===== config.mk =====
export PLATFORM = asap7
export DESIGN_NAME = pipeline_hazard_ctrl_flat
export DESIGN_NICKNAME = d
export VERILOG_FILES = /design/src/rtl/pipeline_hazard_ctrl_if.sv /design/src/rtl/pipeline_hazard_ctrl.sv /design/src/flat_wrapper.sv
export SDC_FILE = /design/constraint.sdc
export NUM_CORES = 1
export LEC_CHECK = 0
export BUFFER_PORTS_ARGS = -buffer_cell BUFx2_ASAP7_75t_R
export CORE_ASPECT_RATIO = 1.1
export CORE_UTILIZATION = 52
export CORNER = BC
export DETAILED_ROUTE_END_ITERATION = 10
export PLACE_DENSITY = 0.78
export SYNTH_ARGS = -nofsm -noshare
export SYNTH_HDL_FRONTEND = slang
export SYNTH_SLANG_ARGS = --single-unit

===== constraint.sdc =====
# times in ps, capacitances in fF
create_clock -name clk -period 230 [get_ports clk]
set_input_delay 23 -clock clk [delete_from_list [all_inputs] [get_ports clk]]
set_output_delay 23 -clock clk [all_outputs]
set_load 10 [all_outputs]

===== src/rtl/pipeline_hazard_ctrl_if.sv =====
// Hazard-control bundle between the pipeline datapath (master) and the hazard controller (slave).
// The master side supplies ID/EX operand info and memory status; the slave side returns the stage enables.
interface pipeline_hazard_ctrl_if;
  logic [4:0] id_rs1;
  logic [4:0] id_rs2;
  logic       id_uses_rs1;
  logic       id_uses_rs2;
  logic [4:0] ex_rd;
  logic       ex_mem_read;
  logic       ex_branch_taken;
  logic       mem_busy;
  logic       pc_ce;
  logic       if_id_ce;
  logic       if_id_flush;
  logic       id_ex_bubble;
  logic       pipe_hold;
  logic       mem_timeout;

  modport master (
    output id_rs1, id_rs2, id_uses_rs1, id_uses_rs2, ex_rd, ex_mem_read,
           ex_branch_taken, mem_busy,
    input  pc_ce, if_id_ce, if_id_flush, id_ex_bubble, pipe_hold, mem_timeout
  );

  modport slave (
    input  id_rs1, id_rs2, id_uses_rs1, id_uses_rs2, ex_rd, ex_mem_read,
           ex_branch_taken, mem_busy,
    output pc_ce, if_id_ce, if_id_flush, id_ex_bubble, pipe_hold, mem_timeout
  );
endinterface


===== src/rtl/pipeline_hazard_ctrl.sv =====
// Pipeline hazard controller: zero-latency stall/flush/hold decisions; mem_busy holds the whole back end.
// Optional HAZARD_PERF_CNT_EN adds the stall_cycles performance counter.
module pipeline_hazard_ctrl #(
  parameter int unsigned FLUSH_CYCLES   = 1,
  parameter int unsigned MEM_WAIT_LIMIT = 255
) (
  input  logic                  clk,
  input  logic                  rst_n,
  pipeline_hazard_ctrl_if.slave hz
`ifdef HAZARD_PERF_CNT_EN
  ,
  output logic [31:0]           stall_cycles
`endif
);

  localparam logic [1:0] ST_RUN      = 2'd0;
  localparam logic [1:0] ST_MEM_WAIT = 2'd1;
  localparam logic [1:0] ST_FLUSH    = 2'd2;

  localparam logic [1:0] FLUSH_INIT = 2'(FLUSH_CYCLES - 1);
  localparam logic [7:0] WAIT_LIMIT = 8'(MEM_WAIT_LIMIT);

  logic [1:0] state, state_nxt;
  logic [1:0] fcnt, fcnt_nxt;
  logic [7:0] wcnt, wcnt_nxt;
  logic       timeout_q, timeout_nxt;

  logic lu;
  logic flushing;
  logic pc_ce_d, if_id_ce_d, if_id_flush_d, id_ex_bubble_d, pipe_hold_d;

  always_comb begin
    lu = hz.ex_mem_read && (hz.ex_rd != 5'd0) &&
         ((hz.id_uses_rs1 && (hz.id_rs1 == hz.ex_rd)) ||
          (hz.id_uses_rs2 && (hz.id_rs2 == hz.ex_rd)));
    // A flush interrupted by a memory wait is carried by a nonzero fcnt.
    flushing = (state == ST_FLUSH) || ((state == ST_MEM_WAIT) && (fcnt != 2'd0));
  end

  always_comb begin
    pc_ce_d        = 1'b1;
    if_id_ce_d     = 1'b1;
    if_id_flush_d  = 1'b0;
    id_ex_bubble_d = 1'b0;
    pipe_hold_d    = 1'b0;
    state_nxt      = ST_RUN;
    fcnt_nxt       = fcnt;
    wcnt_nxt       = 8'd0;
    timeout_nxt    = timeout_q;

    if (hz.mem_busy) begin
      pc_ce_d     = 1'b0;
      if_id_ce_d  = 1'b0;
      pipe_hold_d = 1'b1;
      state_nxt   = ST_MEM_WAIT;
      wcnt_nxt    = (wcnt == WAIT_LIMIT) ? wcnt : wcnt + 8'd1;
      if (wcnt_nxt == WAIT_LIMIT) begin
        timeout_nxt = 1'b1;
      end
    end else if (flushing) begin
      if_id_flush_d  = 1'b1;
      id_ex_bubble_d = 1'b1;
      fcnt_nxt       = fcnt - 2'd1;
      state_nxt      = (fcnt == 2'd1) ? ST_RUN : ST_FLUSH;
    end else if (hz.ex_branch_taken) begin
      if_id_flush_d  = 1'b1;
      id_ex_bubble_d = 1'b1;
      if (FLUSH_CYCLES > 1) begin
        state_nxt = ST_FLUSH;
        fcnt_nxt  = FLUSH_INIT;
      end
    end else if (lu) begin
      pc_ce_d        = 1'b0;
      if_id_ce_d     = 1'b0;
      id_ex_bubble_d = 1'b1;
    end

    // Keep the pipeline inert and filled with NOPs while reset is held.
    if (!rst_n) begin
      pc_ce_d        = 1'b0;
      if_id_ce_d     = 1'b0;
      if_id_flush_d  = 1'b1;
      id_ex_bubble_d = 1'b1;
      pipe_hold_d    = 1'b0;
    end
  end

  always_ff @(posedge clk or negedge rst_n) begin
    if (!rst_n) begin
      state     <= ST_RUN;
      fcnt      <= 2'd0;
      wcnt      <= 8'd0;
      timeout_q <= 1'b0;
    end else begin
      state     <= state_nxt;
      fcnt      <= fcnt_nxt;
      wcnt      <= wcnt_nxt;
      timeout_q <= timeout_nxt;
    end
  end

`ifdef HAZARD_PERF_CNT_EN
  always_ff @(posedge clk or negedge rst_n) begin
    if (!rst_n) begin
      stall_cycles <= 32'd0;
    end else if (!pc_ce_d) begin
      stall_cycles <= stall_cycles + 32'd1;
    end
  end
`endif

  assign hz.pc_ce        = pc_ce_d;
  assign hz.if_id_ce     = if_id_ce_d;
  assign hz.if_id_flush  = if_id_flush_d;
  assign hz.id_ex_bubble = id_ex_bubble_d;
  assign hz.pipe_hold    = pipe_hold_d;
  assign hz.mem_timeout  = timeout_q;

endmodule


===== src/flat_wrapper.sv =====
// flat-port wrapper written by rule: the top's interface ports become plain ports
module pipeline_hazard_ctrl_flat 
#(
  parameter int unsigned FLUSH_CYCLES   = 1,
  parameter int unsigned MEM_WAIT_LIMIT = 255
)
  (clk, rst_n, hz_id_rs1, hz_id_rs2, hz_id_uses_rs1, hz_id_uses_rs2, hz_ex_rd, hz_ex_mem_read, hz_ex_branch_taken, hz_mem_busy, hz_pc_ce, hz_if_id_ce, hz_if_id_flush, hz_id_ex_bubble, hz_pipe_hold, hz_mem_timeout);
  pipeline_hazard_ctrl_if hz_i ();
  input  logic clk;
  input  logic rst_n;
  input wire logic [$bits(hz_i.id_rs1)-1:0] hz_id_rs1;
  input wire logic [$bits(hz_i.id_rs2)-1:0] hz_id_rs2;
  input wire logic [$bits(hz_i.id_uses_rs1)-1:0] hz_id_uses_rs1;
  input wire logic [$bits(hz_i.id_uses_rs2)-1:0] hz_id_uses_rs2;
  input wire logic [$bits(hz_i.ex_rd)-1:0] hz_ex_rd;
  input wire logic [$bits(hz_i.ex_mem_read)-1:0] hz_ex_mem_read;
  input wire logic [$bits(hz_i.ex_branch_taken)-1:0] hz_ex_branch_taken;
  input wire logic [$bits(hz_i.mem_busy)-1:0] hz_mem_busy;
  output wire logic [$bits(hz_i.pc_ce)-1:0] hz_pc_ce;
  output wire logic [$bits(hz_i.if_id_ce)-1:0] hz_if_id_ce;
  output wire logic [$bits(hz_i.if_id_flush)-1:0] hz_if_id_flush;
  output wire logic [$bits(hz_i.id_ex_bubble)-1:0] hz_id_ex_bubble;
  output wire logic [$bits(hz_i.pipe_hold)-1:0] hz_pipe_hold;
  output wire logic [$bits(hz_i.mem_timeout)-1:0] hz_mem_timeout;
  assign hz_i.id_rs1 = hz_id_rs1;
  assign hz_i.id_rs2 = hz_id_rs2;
  assign hz_i.id_uses_rs1 = hz_id_uses_rs1;
  assign hz_i.id_uses_rs2 = hz_id_uses_rs2;
  assign hz_i.ex_rd = hz_ex_rd;
  assign hz_i.ex_mem_read = hz_ex_mem_read;
  assign hz_i.ex_branch_taken = hz_ex_branch_taken;
  assign hz_i.mem_busy = hz_mem_busy;
  assign hz_pc_ce = hz_i.pc_ce;
  assign hz_if_id_ce = hz_i.if_id_ce;
  assign hz_if_id_flush = hz_i.if_id_flush;
  assign hz_id_ex_bubble = hz_i.id_ex_bubble;
  assign hz_pipe_hold = hz_i.pipe_hold;
  assign hz_mem_timeout = hz_i.mem_timeout;
  pipeline_hazard_ctrl #(.FLUSH_CYCLES(FLUSH_CYCLES), .MEM_WAIT_LIMIT(MEM_WAIT_LIMIT)) u_core (.clk(clk), .rst_n(rst_n), .hz(hz_i));
endmodule

======== Word level (Yosys, flattened, before mapping) ========
Index checks and enable logic that the tools add are counted.
storage, ports and cells
  bits of input ports ..................... 22
  flip-flop bits (word level) ............. 13
  word-level logic and storage cells ...... 46
operators by class
  mux-type cells .......................... 21
  eq/ne operators ......................... 7
  add/subtract/negate cells ............... 2
  bitwise gates (word level) .............. 1
  reduce and logical (&&, ||, !) cells .... 11
operator list
  cell                                                                   count
  8-bit equality test, second input constant                             2
  1-bit 2-to-1 mux                                                       16
  8-bit 2-to-1 mux                                                       2
  5-bit equality test                                                    2
  8-bit by 1-bit adder with 8-bit output, second input constant          1
  2-bit 2-to-1 mux                                                       3
  1-bit logical AND                                                      5
  5-bit nonzero test                                                     1
  2-bit by 1-bit equality test with 1-bit output, second input constant  2
  2-bit AND reduction                                                    2
  2-bit equality test, second input constant                             1
  1-bit logical OR                                                       2
  2-bit nonzero test                                                     1
  2-bit by 1-bit subtractor with 2-bit output, second input constant     1
  1-bit inverter                                                         1

======== Longest topological paths before layout ========
Gate-level depths: netlist of the first run.
  depth after elaboration ................. 9
  mapped depth ............................ 6

======== Worst setup path before layout of the first run ========
OpenSTA, ideal clock, no wires.
  path type ............................... register to output
  start ................................... reg u_core.state[0]
  end ..................................... out hz_pc_ce
  path slack .............................. 26.4 ps
  buffers on the path ..................... 1
  data arrival time ....................... 180.6 ps
  stages on the path, launching flop included .. 6
  required time ........................... 207.0 ps
  path through ............................ DFFASRHQNx1 -> INVx1 -> OA211x2 -> OR3x1 -> OA211x2 -> BUFx2
on the way
  word-level cells in the longest chain between the ends .. 6
  elaborated cells between the ends (all ways) .. 7
  those cells by class .................... 2 x eq/ne; 3 x mux; 2 x reduce/logical
ends and longest elaborated chain
  what                                            RTL line                    text
  start: declaration                              pipeline_hazard_ctrl.sv:23  logic [1:0] state, state_nxt;
  start signal: assignment                        pipeline_hazard_ctrl.sv:95  state <= state_nxt;
  2-bit by 1-bit equality test with 1-bit output  pipeline_hazard_ctrl.sv:37  flushing = (state == ST_FLUSH) || ((state == ST_MEM_WAIT) && (fcnt != 2'd0));
  1-bit logical AND                               pipeline_hazard_ctrl.sv:37
  1-bit logical OR *                              pipeline_hazard_ctrl.sv:37
  1-bit 2-to-1 mux * (3 in series)                -
  end: declaration                                flat_wrapper.sv:19          output wire logic [$bits(hz_i.pc_ce)-1:0] hz_pc_ce;
Every way passes the cells marked *; elsewhere a longest branch is shown, timed or not.

======== Worst setup path after layout of the first run ========
  start ................................... reg u_core.state[1]
  end ..................................... out hz_pc_ce
on the way
  word-level cells in the longest chain between the ends .. 6
  elaborated cells between the ends (all ways) .. 7
  those cells by class .................... 2 x eq/ne; 3 x mux; 2 x reduce/logical
ends and longest elaborated chain
  what                                            RTL line                    text
  2-bit by 1-bit equality test with 1-bit output  pipeline_hazard_ctrl.sv:37
  1-bit logical AND                               pipeline_hazard_ctrl.sv:37
  1-bit logical OR *                              pipeline_hazard_ctrl.sv:37
  1-bit 2-to-1 mux *                              pipeline_hazard_ctrl.sv:60  end else if (flushing) begin
  1-bit 2-to-1 mux *                              pipeline_hazard_ctrl.sv:51  if (hz.mem_busy) begin
  1-bit 2-to-1 mux *                              pipeline_hazard_ctrl.sv:79  if (!rst_n) begin
Marked as above.

==> results of run 1 <==
==> logic make-up after synthesis <==
group	count (synthesis)
AND/OR/NAND/NOR	31
AO/OA/AOI/OAI	23
flip-flops	13
buffers and inverters	13
XOR/XNOR	11
other	1
==> report_power, final <==
group / internal, mW / total [mW] / switching [mW]
Sequential: 0.0520 / 0.0550 / 0.00306
Combinational: 0.0247 / 0.0489 / 0.0242
Clock: 0.0468 / 0.0770 / 0.0302
Total: 0.123 / 0.181 / 0.0575
==> metrics by stage <==
step / utilization, % / instances / area (µm²) / worst slack, ps
after floorplan: - / 104 / 13.8 / 26.4
after global placement: 68.1 / 166 / 16.6 / 32.0
after detailed placement: 68.1 / 166 / 16.6 / 29.5
after CTS: 70.5 / 172 / 17.2 / 4.03
after global routing: 71.2 / 174 / 17.4 / 1.41
final: 71.2 / 174 / 17.4 / 6.94
==> registers in the layout, summed over array words and instances (netlist names) <==
name                   flops
u_core.wcnt                8
u_core.state               2
u_core.fcnt                2
u_core.hz.mem_timeout      1
==> path summary, 6_finish.rpt <==
| path | startpoint | endpoint | slack (ps) | depth (start not counted) |
|---|---|---|---|---|
| min in group clk | hz_mem_busy | u_core.state[0]$_DFF_PN0_ | 10 | 2 |
| worst max register to register | u_core.wcnt[1]$_DFF_PN0_ | u_core.wcnt[2]$_DFF_PN0_ | 27 | 5 |
| worst min-delay path | rst_n | u_core.fcnt[1]$_DFFE_PN0P_ | 4 | 2 |
| max in group asynchronous | rst_n | u_core.wcnt[4]$_DFF_PN0_ | 212 | 2 |
| worst max-delay path | u_core.state[1]$_DFF_PN0_ | hz_pc_ce | 7 | 5 |
| worst min register to register | u_core.hz.mem_timeout$_DFFE_PN0P_ | u_core.hz.mem_timeout$_DFFE_PN0P_ | 43 | 2 |
==> synth_stat cells (2+ instances only) <==
master | n | share of area [%]
OR5x1 | 2 | 1.8
XNOR2x2 | 10 | 12
AND4x1 | 2 | 1.5
OA211x2 | 3 | 2.6
DFFASRHQNx1 | 13 | 37
NOR2x1 | 3 | 2.0
OR3x2 | 2 | 1.5
INVx1 | 9 | 3.0
OR4x1 | 4 | 3.1
BUFx2 | 3 | 1.6
AOI21x1 | 3 | 2.6
OA21x2 | 4 | 3.1
OR3x1 | 3 | 2.0
OAI21x1 | 4 | 3.5
AND2x2 | 6 | 4.0
AND3x1 | 4 | 2.6
AO21x1 | 5 | 3.3
==> routing by layer <==
| metal | vias up | track usage (%) |
|---|---|---|
| M4 | 23 | 2.86 |
| M6 | 0 | 0 |
| M1 | 397 | - |
| M5 | 0 | 2.48 |
| M3 | 57 | 12.9 |
| M7 | - | 0 |
| M2 | 541 | 13.0 |
==> area by class of cell <==
type,count,area [µm²],share of cell area [%]
clock buffers,4,0.452,2.60
inverters,9,0.394,2.27
multi-input cells,65,7.54,43.4
flip-flops and latches,13,4.93,28.4
well taps,38,1.11,6.38
tie cells,13,0.569,3.27
repair buffers,32,2.38,13.7
==> timing repair <==
item | CTS | global route
hold endpoints to repair | 14 | 0
endpoints found under the setup margin | 0 | 2
setup buffers | 0 | 2
gates resized for setup | 0 | 0
hold buffers | 2 | 0
==> summary.txt, run 1 <==
Finish
  – Most common cell after layout, fill and taps aside: BUFx2
  – Share of layout cells above drive strength 1: 47.8%
  – Most frequent cells in the layout: 32 x BUFx2, 13 x DFFASRHQNx1, 13 x TIEHIx1
  – Nets: 159
  – Ant diodes: 0
  – Area growth from synthesis to layout: 30.9%
  – Filler instances: 145

Drt
  – Number of routed nets with antenna violations: 0
  – Vias: 1018
  – M2 Routed Length: 83 µm
  – Starting DRT DRC Count: 30
  – Pre-antenna DRT Iters: 3
  – Max Used Layer: M5
  – M3 routed WL: 116 µm
  – Wire length per cell: 1.36 µm
  – DR WL M4: 19 µm
  – Vias per inst: 5.85
  – # DRC: 0
  – Routed WL: 237 µm

Critical path
  – Crit path buffers/inverters: 2
  – Slowest CP cell: DFFASRHQNx1
  – Delay-heaviest family, CP: flip-flops
  – CP cell instances: INVx1 -> AND2x2 -> OR3x1 -> OA211x2 -> BUFx2
  – Crit path launch type: flip-flop
  – Crit-path max cell delay: 54 ps
  – CP endpoint kind: primary output
  – Worst endpoint data arrival time: 200 ps
  – Critical path class: reg -> out
  – Worst endpoint required time: 207 ps
  – CP Max Fanout: 5

Yosys
  – Synth unique cells: 29
  – Simple-Gate Fraction of Synth Area: 23.4%
  – Mapped Area: 13.3 µm²
  – Async set-reset flop share out of synthesis: 100%
  – Post-synthesis adder-cell area fraction: 0%
  – Seq cells post-synth: 13
  – Post-synthesis compound-gate area fraction: 20.1%
  – Yosys warns: 1
  – Largest family of logic cells by synthesized area: simple AND/OR/NAND/NOR gates
  – Register area share after synthesis: 37.1%
  – XOR/XNOR Fraction of Synth Area: 13.3%
  – Synth Instances: 92
  – Mean Syn Cell Area: 0.144 µm²
  – Most used flip-flop cell after synthesis: DFFASRHQNx1

Clock network
  – # H-tree levels: 1
  – Clk sinks: 13
  – CTS buffer count: 3
  – Clk buf depth: 2
  – Worst-path clk slew: 19 ps
  – CTS tree: built
  – Worst-Skew Late Latency: 31 ps
  – CTS Root Buffer Type: BUFx2

Die
  – Core box area: 24.4 µm²
  – Row Count: 19
  – Initial core utilization: 54.4%
  – # IOs: 28
  – Die area: 49.7 µm²
  – Die W: 6.82 µm
  – Die H: 7.30 µm

Timing
  – Fin. Hold Viols: 0
  – Hold_ws: 3.90 ps
  – Max-slew headroom: 84.3%
  – Setup_tns: 0 ps
  – Unrepaired setup endpoints after global routing: no
  – # setup viols final: 0
  – Clock Skew: 2.48 ps
  – Slew @ Worst Pin: 50.3 ps
  – Final Cycle Share: 97.0%
  – Fmax: 4480 MHz
  – Crit path time final: 223 ps
  – Max-slew violations: 0

Power
  – Total chip power: 181 µW
  – Leak: 9.00 nW
  – PwrDens: 10400 nW/µm²
  – Worst IR drop on VDD: 0.00498 V

GRT
  – Total global routing overflow: 0
  – Vias in the first global route: 992
  – Pin count of the biggest net entering global routing: 17
  – Total GRT Usage: 6.35%
  – Global-route wire length before repair: 394 µm

Placement
  – Port Buf Inserts: 27
  – HPWL Detailed: 198 µm
  – Routability cong.: 0.522

Run
  – Max Cap Violations: 0

Outcome
  – Status: complete, no violations

Min path
  – Hold WC Path Type: in -> async
Note: power is estimated with default switching activity, not from simulation.
==> inputs of run 2 (changes only) <==
CORE_UTILIZATION = 56   (was 52)
GPL_ROUTABILITY_DRIVEN = 0   (was unset)
PLACE_DENSITY = 0.83   (was 0.78)
clock period = 260 ps   (was 230 ps; I/O delays follow)
==> run 2 against run 1 <==
Critical path depth unchanged. Worst setup slack better by 23 ps. Clock skew about the same. First-iteration DRC count down 60%. Final cell count down 3.4%. Sequential share of layout area up 0.66 points. Wire length unchanged. Cell area down 2.3%.
==> summary.txt, run 2 (synthesized netlist as in run 1, its figures left out) <==
Clock network
  – Clk sinks: 13 (unchanged)
  – CTS tree: built
  – CTS Root Buffer Type: BUFx2
  – Setup repair bufs after CTS: 0 (unchanged)
  – Worst-Skew Late Latency: 31 ps (about the same)
  – # H-tree levels: 1 (unchanged)
  – Worst-path clk slew: 18 ps (about the same)
  – Clk buf depth: 2 (unchanged)
  – CTS buffer count: 3 (unchanged)

Finish
  – Most frequent cells in the layout: 31 x BUFx2, 13 x DFFASRHQNx1, 13 x TIEHIx1
  – Area growth from synthesis to layout: 27.9%
  – Share of layout cells above drive strength 1: 46.2% (-1.6 points)
  – Multi-input combinational cell area: 7.54 µm² (unchanged)
  – Reg with most FFs: u_core.wcnt
  – Register area: 4.93 µm² (unchanged)
  – Largest regs: u_core.wcnt: 8 flops, u_core.fcnt: 2 flops, u_core.state: 2 flops
  – Ant diodes: 0 (unchanged)
  – Filler instances: 121 (-17%)
  – Max reg flops: 8 (unchanged)
  – Nets: 155 (-2.5%)
  – Most common cell after layout, fill and taps aside: BUFx2

GRT
  – Total GRT Usage: 6.82% (+0.46 points)
  – Global-route wire length before repair: 406 µm (+3.0%)
  – Pin count of the biggest net entering global routing: 17 (unchanged)
  – Total global routing overflow: 0 (unchanged)
  – Vias in the first global route: 1029 (+3.7%)

Drt
  – M3 routed WL: 123 µm (+6.0%)
  – Starting DRT DRC Count: 12 (-60%)
  – DR WL M4: 20 µm (+5.3%)
  – Number of routed nets with antenna violations: 0 (unchanged)
  – Vias: 979 (-3.8%)
  – Routed WL: 237 µm (unchanged)
  – # DRC: 0 (unchanged)
  – Wire length per cell: 1.41 µm (+3.6%)
  – M2 Routed Length: 81 µm (-2.4%)
  – Pre-antenna DRT Iters: 3 (unchanged)
  – Vias per inst: 5.83 (-0.40%)

Critical path
  – CP Max Fanout: 5 (unchanged)
  – Worst endpoint required time: 234 ps (+27 ps)
  – Critical path class: reg -> out
  – CP endpoint kind: primary output
  – Worst endpoint data arrival time: 204 ps (+4 ps)
  – Crit path launch type: flip-flop

Timing
  – Slew @ Worst Pin: 52.6 ps (+2.28 ps)
  – Max-slew headroom: 83.6% (-0.71 points)
  – Fin. Hold Viols: 0 (unchanged)
  – Setup_tns: 0 ps (unchanged)
  – Crit path time final: 230 ps
  – Max-slew violations: 0 (unchanged)
  – Final Cycle Share: 88.5%
  – Fin worst setup slack: 30.0 ps (+23.0 ps)
  – # setup viols final: 0 (unchanged)
  – Unrepaired setup endpoints after global routing: no
  – Clock Skew: 2.50 ps (+0.0190 ps)
  – Fmax: 4350 MHz

Die
  – Die area: 47.2 µm² (-5.2%)
  – Row Count: 18 (-1)
  – # IOs: 28 (unchanged)
  – Die W: 6.64 µm (-2.6%)
  – Core box area: 22.3 µm² (-8.5%)
  – Initial core utilization: 59.5% (+5.1 points)
  – Die H: 7.10 µm (-2.7%)

Power
  – Worst IR drop on VDD: 0.00585 V (+17%)
  – PwrDens: 9280 nW/µm² (-11%)
  – Leak: 8.67 nW (-3.7%)

Outcome
  – Status: complete, no violations

Placement
  – HPWL Detailed: 199 µm (+0.66%)
  – Place WS: 59.7 ps (+30.2 ps)
  – Port Buf Inserts: 27 (unchanged)

Run
  – Max Cap Violations: 0 (unchanged)

Min path
  – Hold WC Path Type: in -> reg
==> run 2: routing by layer <==
metal / global-route usage (%) / share of wire (%) / up-vias
M1: - / - / 389
M2: 12.6 / 34 / 526
M3: 14.0 / 52 / 45
M4: 3.68 / 8.4 / 19
M5: 3.29 / 5.1 / 0
M6: 0 / 0 / 0
M7: 0 / 0 / -
==> run 2: where the power goes <==
group / switching, mW / leakage [nW] / internal [mW]
logic: 0.0210 / 6.98 / 0.0208
registers: 0.00304 / 1.34 / 0.0461
clock network: 0.0252 / 0.359 / 0.0413
total: 0.0492 / 8.67 / 0.108
==> run 2: final timing paths <==
kind / slack, ps / to / from / cells after the start
worst min-delay path: 1 / u_core.state[0]$_DFF_PN0_ / hz_mem_busy / 1
max in group asynchronous: 239 / u_core.wcnt[5]$_DFF_PN0_ / rst_n / 2
worst min register to register: 44 / u_core.hz.mem_timeout$_DFFE_PN0P_ / u_core.hz.mem_timeout$_DFFE_PN0P_ / 2
worst max-delay path: 30 / hz_if_id_ce / u_core.state[0]$_DFF_PN0_ / 5
worst max register to register: 54 / u_core.wcnt[2]$_DFF_PN0_ / u_core.wcnt[0]$_DFF_PN0_ / 5
min in group asynchronous: 9 / u_core.fcnt[1]$_DFFE_PN0P_ / rst_n / 2
==> run 2: metrics by stage <==
stage	utilization, %	hold WS, ps	cell area (µm²)	instances	power (mW)
after floorplan	-	9.10	13.8	104	0.0796
after global placement	73.7	31.3	16.4	163	0.0914
after detailed placement	73.7	31.1	16.4	163	0.0920
after CTS	76.1	1.28	17.0	168	0.158
after global routing	76.1	0.268	17.0	168	0.163
final	76.1	1.20	17.0	168	0.157
==> run 2: area by class of cell <==
cell class | count | share of cell area, %
multi-input combinational | 65 | 44.4
sequential | 13 | 29.0
timing repair buffer | 28 | 12.0
tap | 36 | 6.19
tie | 13 | 3.35
clock buffer | 4 | 2.66
inverter | 9 | 2.32
==> run 2: critical path, cell delays in order, from the launching register on <==
cell and delay (ps):
DFFASRHQNx1 54, INVx1 11, OA211x2 29, OR3x1 26, OA211x2 25, BUFx2 26
==> run 2: timing repair <==
action	4_1_cts	5_1_grt
gates resized for setup	0	0
endpoints found under the hold margin	13	0
hold buffers	1	0
==> inputs of run 3 (changes only) <==
CORE_ASPECT_RATIO = 0.8   (was 1.1)
SETUP_SLACK_MARGIN = 30.0   (was unset)
==> run 3 against run 2 <==
Critical path depth stayed put. Cell area rose by 0.26%. Combinational power rose by 4%. Maximum frequency up 3.9%. Sequential cell count unchanged. Critical path type unchanged. Highest routed layer unchanged.
==> summary.txt, run 3 (synthesized netlist as in run 1, its figures left out) <==
Outcome
  – Status: complete, no violations

Min path
  – Hold WC Path Type: in -> reg
  – Min-delay src: hz_mem_busy
  – Cell depth of the worst min-delay path: 1 (unchanged)
  – Worst Hold End: u_core.state[0]$_DFF_PN0_

Die
  – Initial core utilization: 60.7% (+1.2 points)
  – Die W: 7.44 µm (+12%)
  – Die H: 6.35 µm (-11%)
  – Die area: 47.3 µm² (+0.25%)
  – Row Count: 15 (-3)
  – # IOs: 28 (unchanged)
  – Core box area: 21.9 µm² (-2.0%)

Power
  – PwrDens: 8050 nW/µm² (-13%)
  – Leak: 8.98 nW (+3.5%)
  – Logic gate share of total power: 31.9% (+5.3 points)
  – Sw Pwr: 48.5 µW (-1.4%)
  – Sequential power share: 35.7% (+4.5 points)
  – Int Pwr: 88.4 µW (-18%)
  – Worst IR drop on VDD: 0.00626 V (+7.0%)
  – Clk pwr share: 32.4% (-9.8 points)
  – Switch share: 35.4% (+4.2 points)

Drt
  – Pre-antenna DRT Iters: 3 (unchanged)
  – Wire length per cell: 1.57 µm (+11%)
  – # DRC: 0 (unchanged)
  – Starting DRT DRC Count: 13 (+1)
  – Routed WL: 260 µm (+9.7%)
  – Vias per inst: 6.26 (+7.4%)
  – Vias: 1039 (+6.1%)
  – Number of routed nets with antenna violations: 0 (unchanged)

Clock network
  – CTS buffer count: 3 (unchanged)
  – # H-tree levels: 1 (unchanged)
  – CTS Root Buffer Type: BUFx2
  – Worst-Skew Late Latency: 30 ps (about the same)
  – Clk sinks: 13 (unchanged)
  – Worst-path clk slew: 17 ps (-2 ps)
  – CTS tree: built
  – Clk buf depth: 2 (unchanged)

Critical path
  – Most used cell along the critical path: OA211x2
  – WP depth: 5 (unchanged)
  – Crit path buffers/inverters: 2 (unchanged)
  – CP cell instances: INVx1 -> OA211x2 -> OR3x1 -> OA211x2 -> BUFx3
  – CP endpoint kind: primary output
  – Reg2reg start: u_core.wcnt[0]$_DFF_PN0_
  – Reg2reg setup slack: 54 ps (about the same)
  – Worst setup path startpoint: u_core.fcnt[1]$_DFFE_PN0P_
  – Worst endpoint required time: 234 ps (about the same)
  – Delay-heaviest family, CP: compound AO/OA/AOI/OAI gates
  – CP Max Fanout: 4 (-1)
  – Crit-path max cell delay: 48 ps (-7 ps)
  – Worst endpoint data arrival time: 195 ps (-9 ps)
  – FF-to-FF End: u_core.wcnt[2]$_DFF_PN0_
  – Worst R2R Path Depth: 5 (unchanged)
  – Crit path launch type: flip-flop
  – Critical path class: reg -> out
  – Slowest CP cell: DFFASRHQNx1

Finish
  – Multi-input combinational cell area: 7.54 µm² (unchanged)
  – Nets: 159 (+2.6%)
  – Most frequent cells in the layout: 30 x BUFx2, 13 x DFFASRHQNx1, 13 x TIEHIx1
  – Area growth from synthesis to layout: 28.2%
  – Register area: 4.93 µm² (unchanged)
  – Filler instances: 116 (-4.1%)
  – Ant diodes: 0 (unchanged)
  – Max reg flops: 8 (unchanged)
  – Share of layout cells above drive strength 1: 47.8% (+1.6 points)
  – Largest regs: u_core.wcnt: 8 flops, u_core.fcnt: 2 flops, u_core.state: 2 flops
  – Most common cell after layout, fill and taps aside: BUFx2
  – Reg with most FFs: u_core.wcnt

GRT
  – Vias in the first global route: 1057 (+2.7%)
  – Total GRT Usage: 7.20% (+0.38 points)
  – Total global routing overflow: 0 (unchanged)
  – Global-route wire length before repair: 441 µm (+8.6%)
  – Pin count of the biggest net entering global routing: 17 (unchanged)

Timing
  – Max-slew violations: 0 (unchanged)
  – Max-slew headroom: 83.0% (-0.61 points)
  – Unrepaired setup endpoints after global routing: no
  – Clock Skew: 1.81 ps (-0.681 ps)
  – Fin worst setup slack: 38.6 ps (+8.66 ps)
  – Crit path time final: 221 ps (-8.66 ps)
  – Fmax: 4520 MHz (+3.9%)
  – Slew @ Worst Pin: 54.5 ps (+1.96 ps)
  – # setup viols final: 0 (unchanged)
  – Final Cycle Share: 85.1% (-3.3 points)
  – Setup_tns: 0 ps (unchanged)
  – Fin. Hold Viols: 0 (unchanged)

Run
  – Max Cap Violations: 0 (unchanged)

Placement
  – Port Buf Inserts: 27 (unchanged)
  – Place WS: 59.5 ps (-0.198 ps)
  – HPWL Detailed: 207 µm (+3.9%)
[run 3: power groups by stage]
stage,Combinational [mW],Sequential [mW],Clock [mW]
floorplan,0.0302,0.0494,0
global placement,0.0413,0.0502,0
detailed placement,0.0416,0.0504,0
CTS,0.0432,0.0488,0.0452
global route,0.0452,0.0490,0.0470
finish,0.0436,0.0489,0.0444
[run 3: per-stage QoR]
stage               utilization, %  area, µm²  power (mW)  hold WS (ps)  std cells
global route                  77.8       17.0       0.141          1.04        166
detailed placement            74.4       16.3      0.0920          30.4        157
floorplan                        -       13.8      0.0796          9.10        104
CTS                           76.9       16.8       0.137          1.59        164
finish                        77.8       17.0       0.137          2.88        166
global placement              74.4       16.3      0.0915          30.6        157
[run 3: worst max-delay path by stage]
stage | slack [ps] | to
finish | 39 | hz_pc_ce
global route | 32 | hz_pc_ce
CTS | 34 | hz_if_id_ce
detailed placement | 59 | u_core.wcnt[2]$_DFF_PN0_
global placement | 63 | u_core.wcnt[2]$_DFF_PN0_
floorplan | 53 | hz_pc_ce
[run 3: repair_timing]
action	in CTS	in global routing
setup buffers	2	2
hold buffers	1	0
endpoints found under the hold margin	13	0
gates resized for setup	0	2
endpoints found under the setup margin	2	2
[run 3: per-layer routing]
metal	routed length, µm	share of wire (%)	track usage [%]	up-vias
M1	-	-	-	397
M2	83	32	14.6	542
M3	123	47	13.6	79
M4	36	14	4.37	21
M5	17	6.5	2.92	0
M6	0	0	0	0
M7	0	0	0	-
[run 3: layout make-up]
cell class                 count  share of cell area (%)
tie                           13                    3.34
tap                           30                    5.14
sequential                    13                    29.0
timing repair buffer          32                    14.2
multi-input combinational     65                    44.3
inverter                       9                    2.31
clock buffer                   4                    1.71
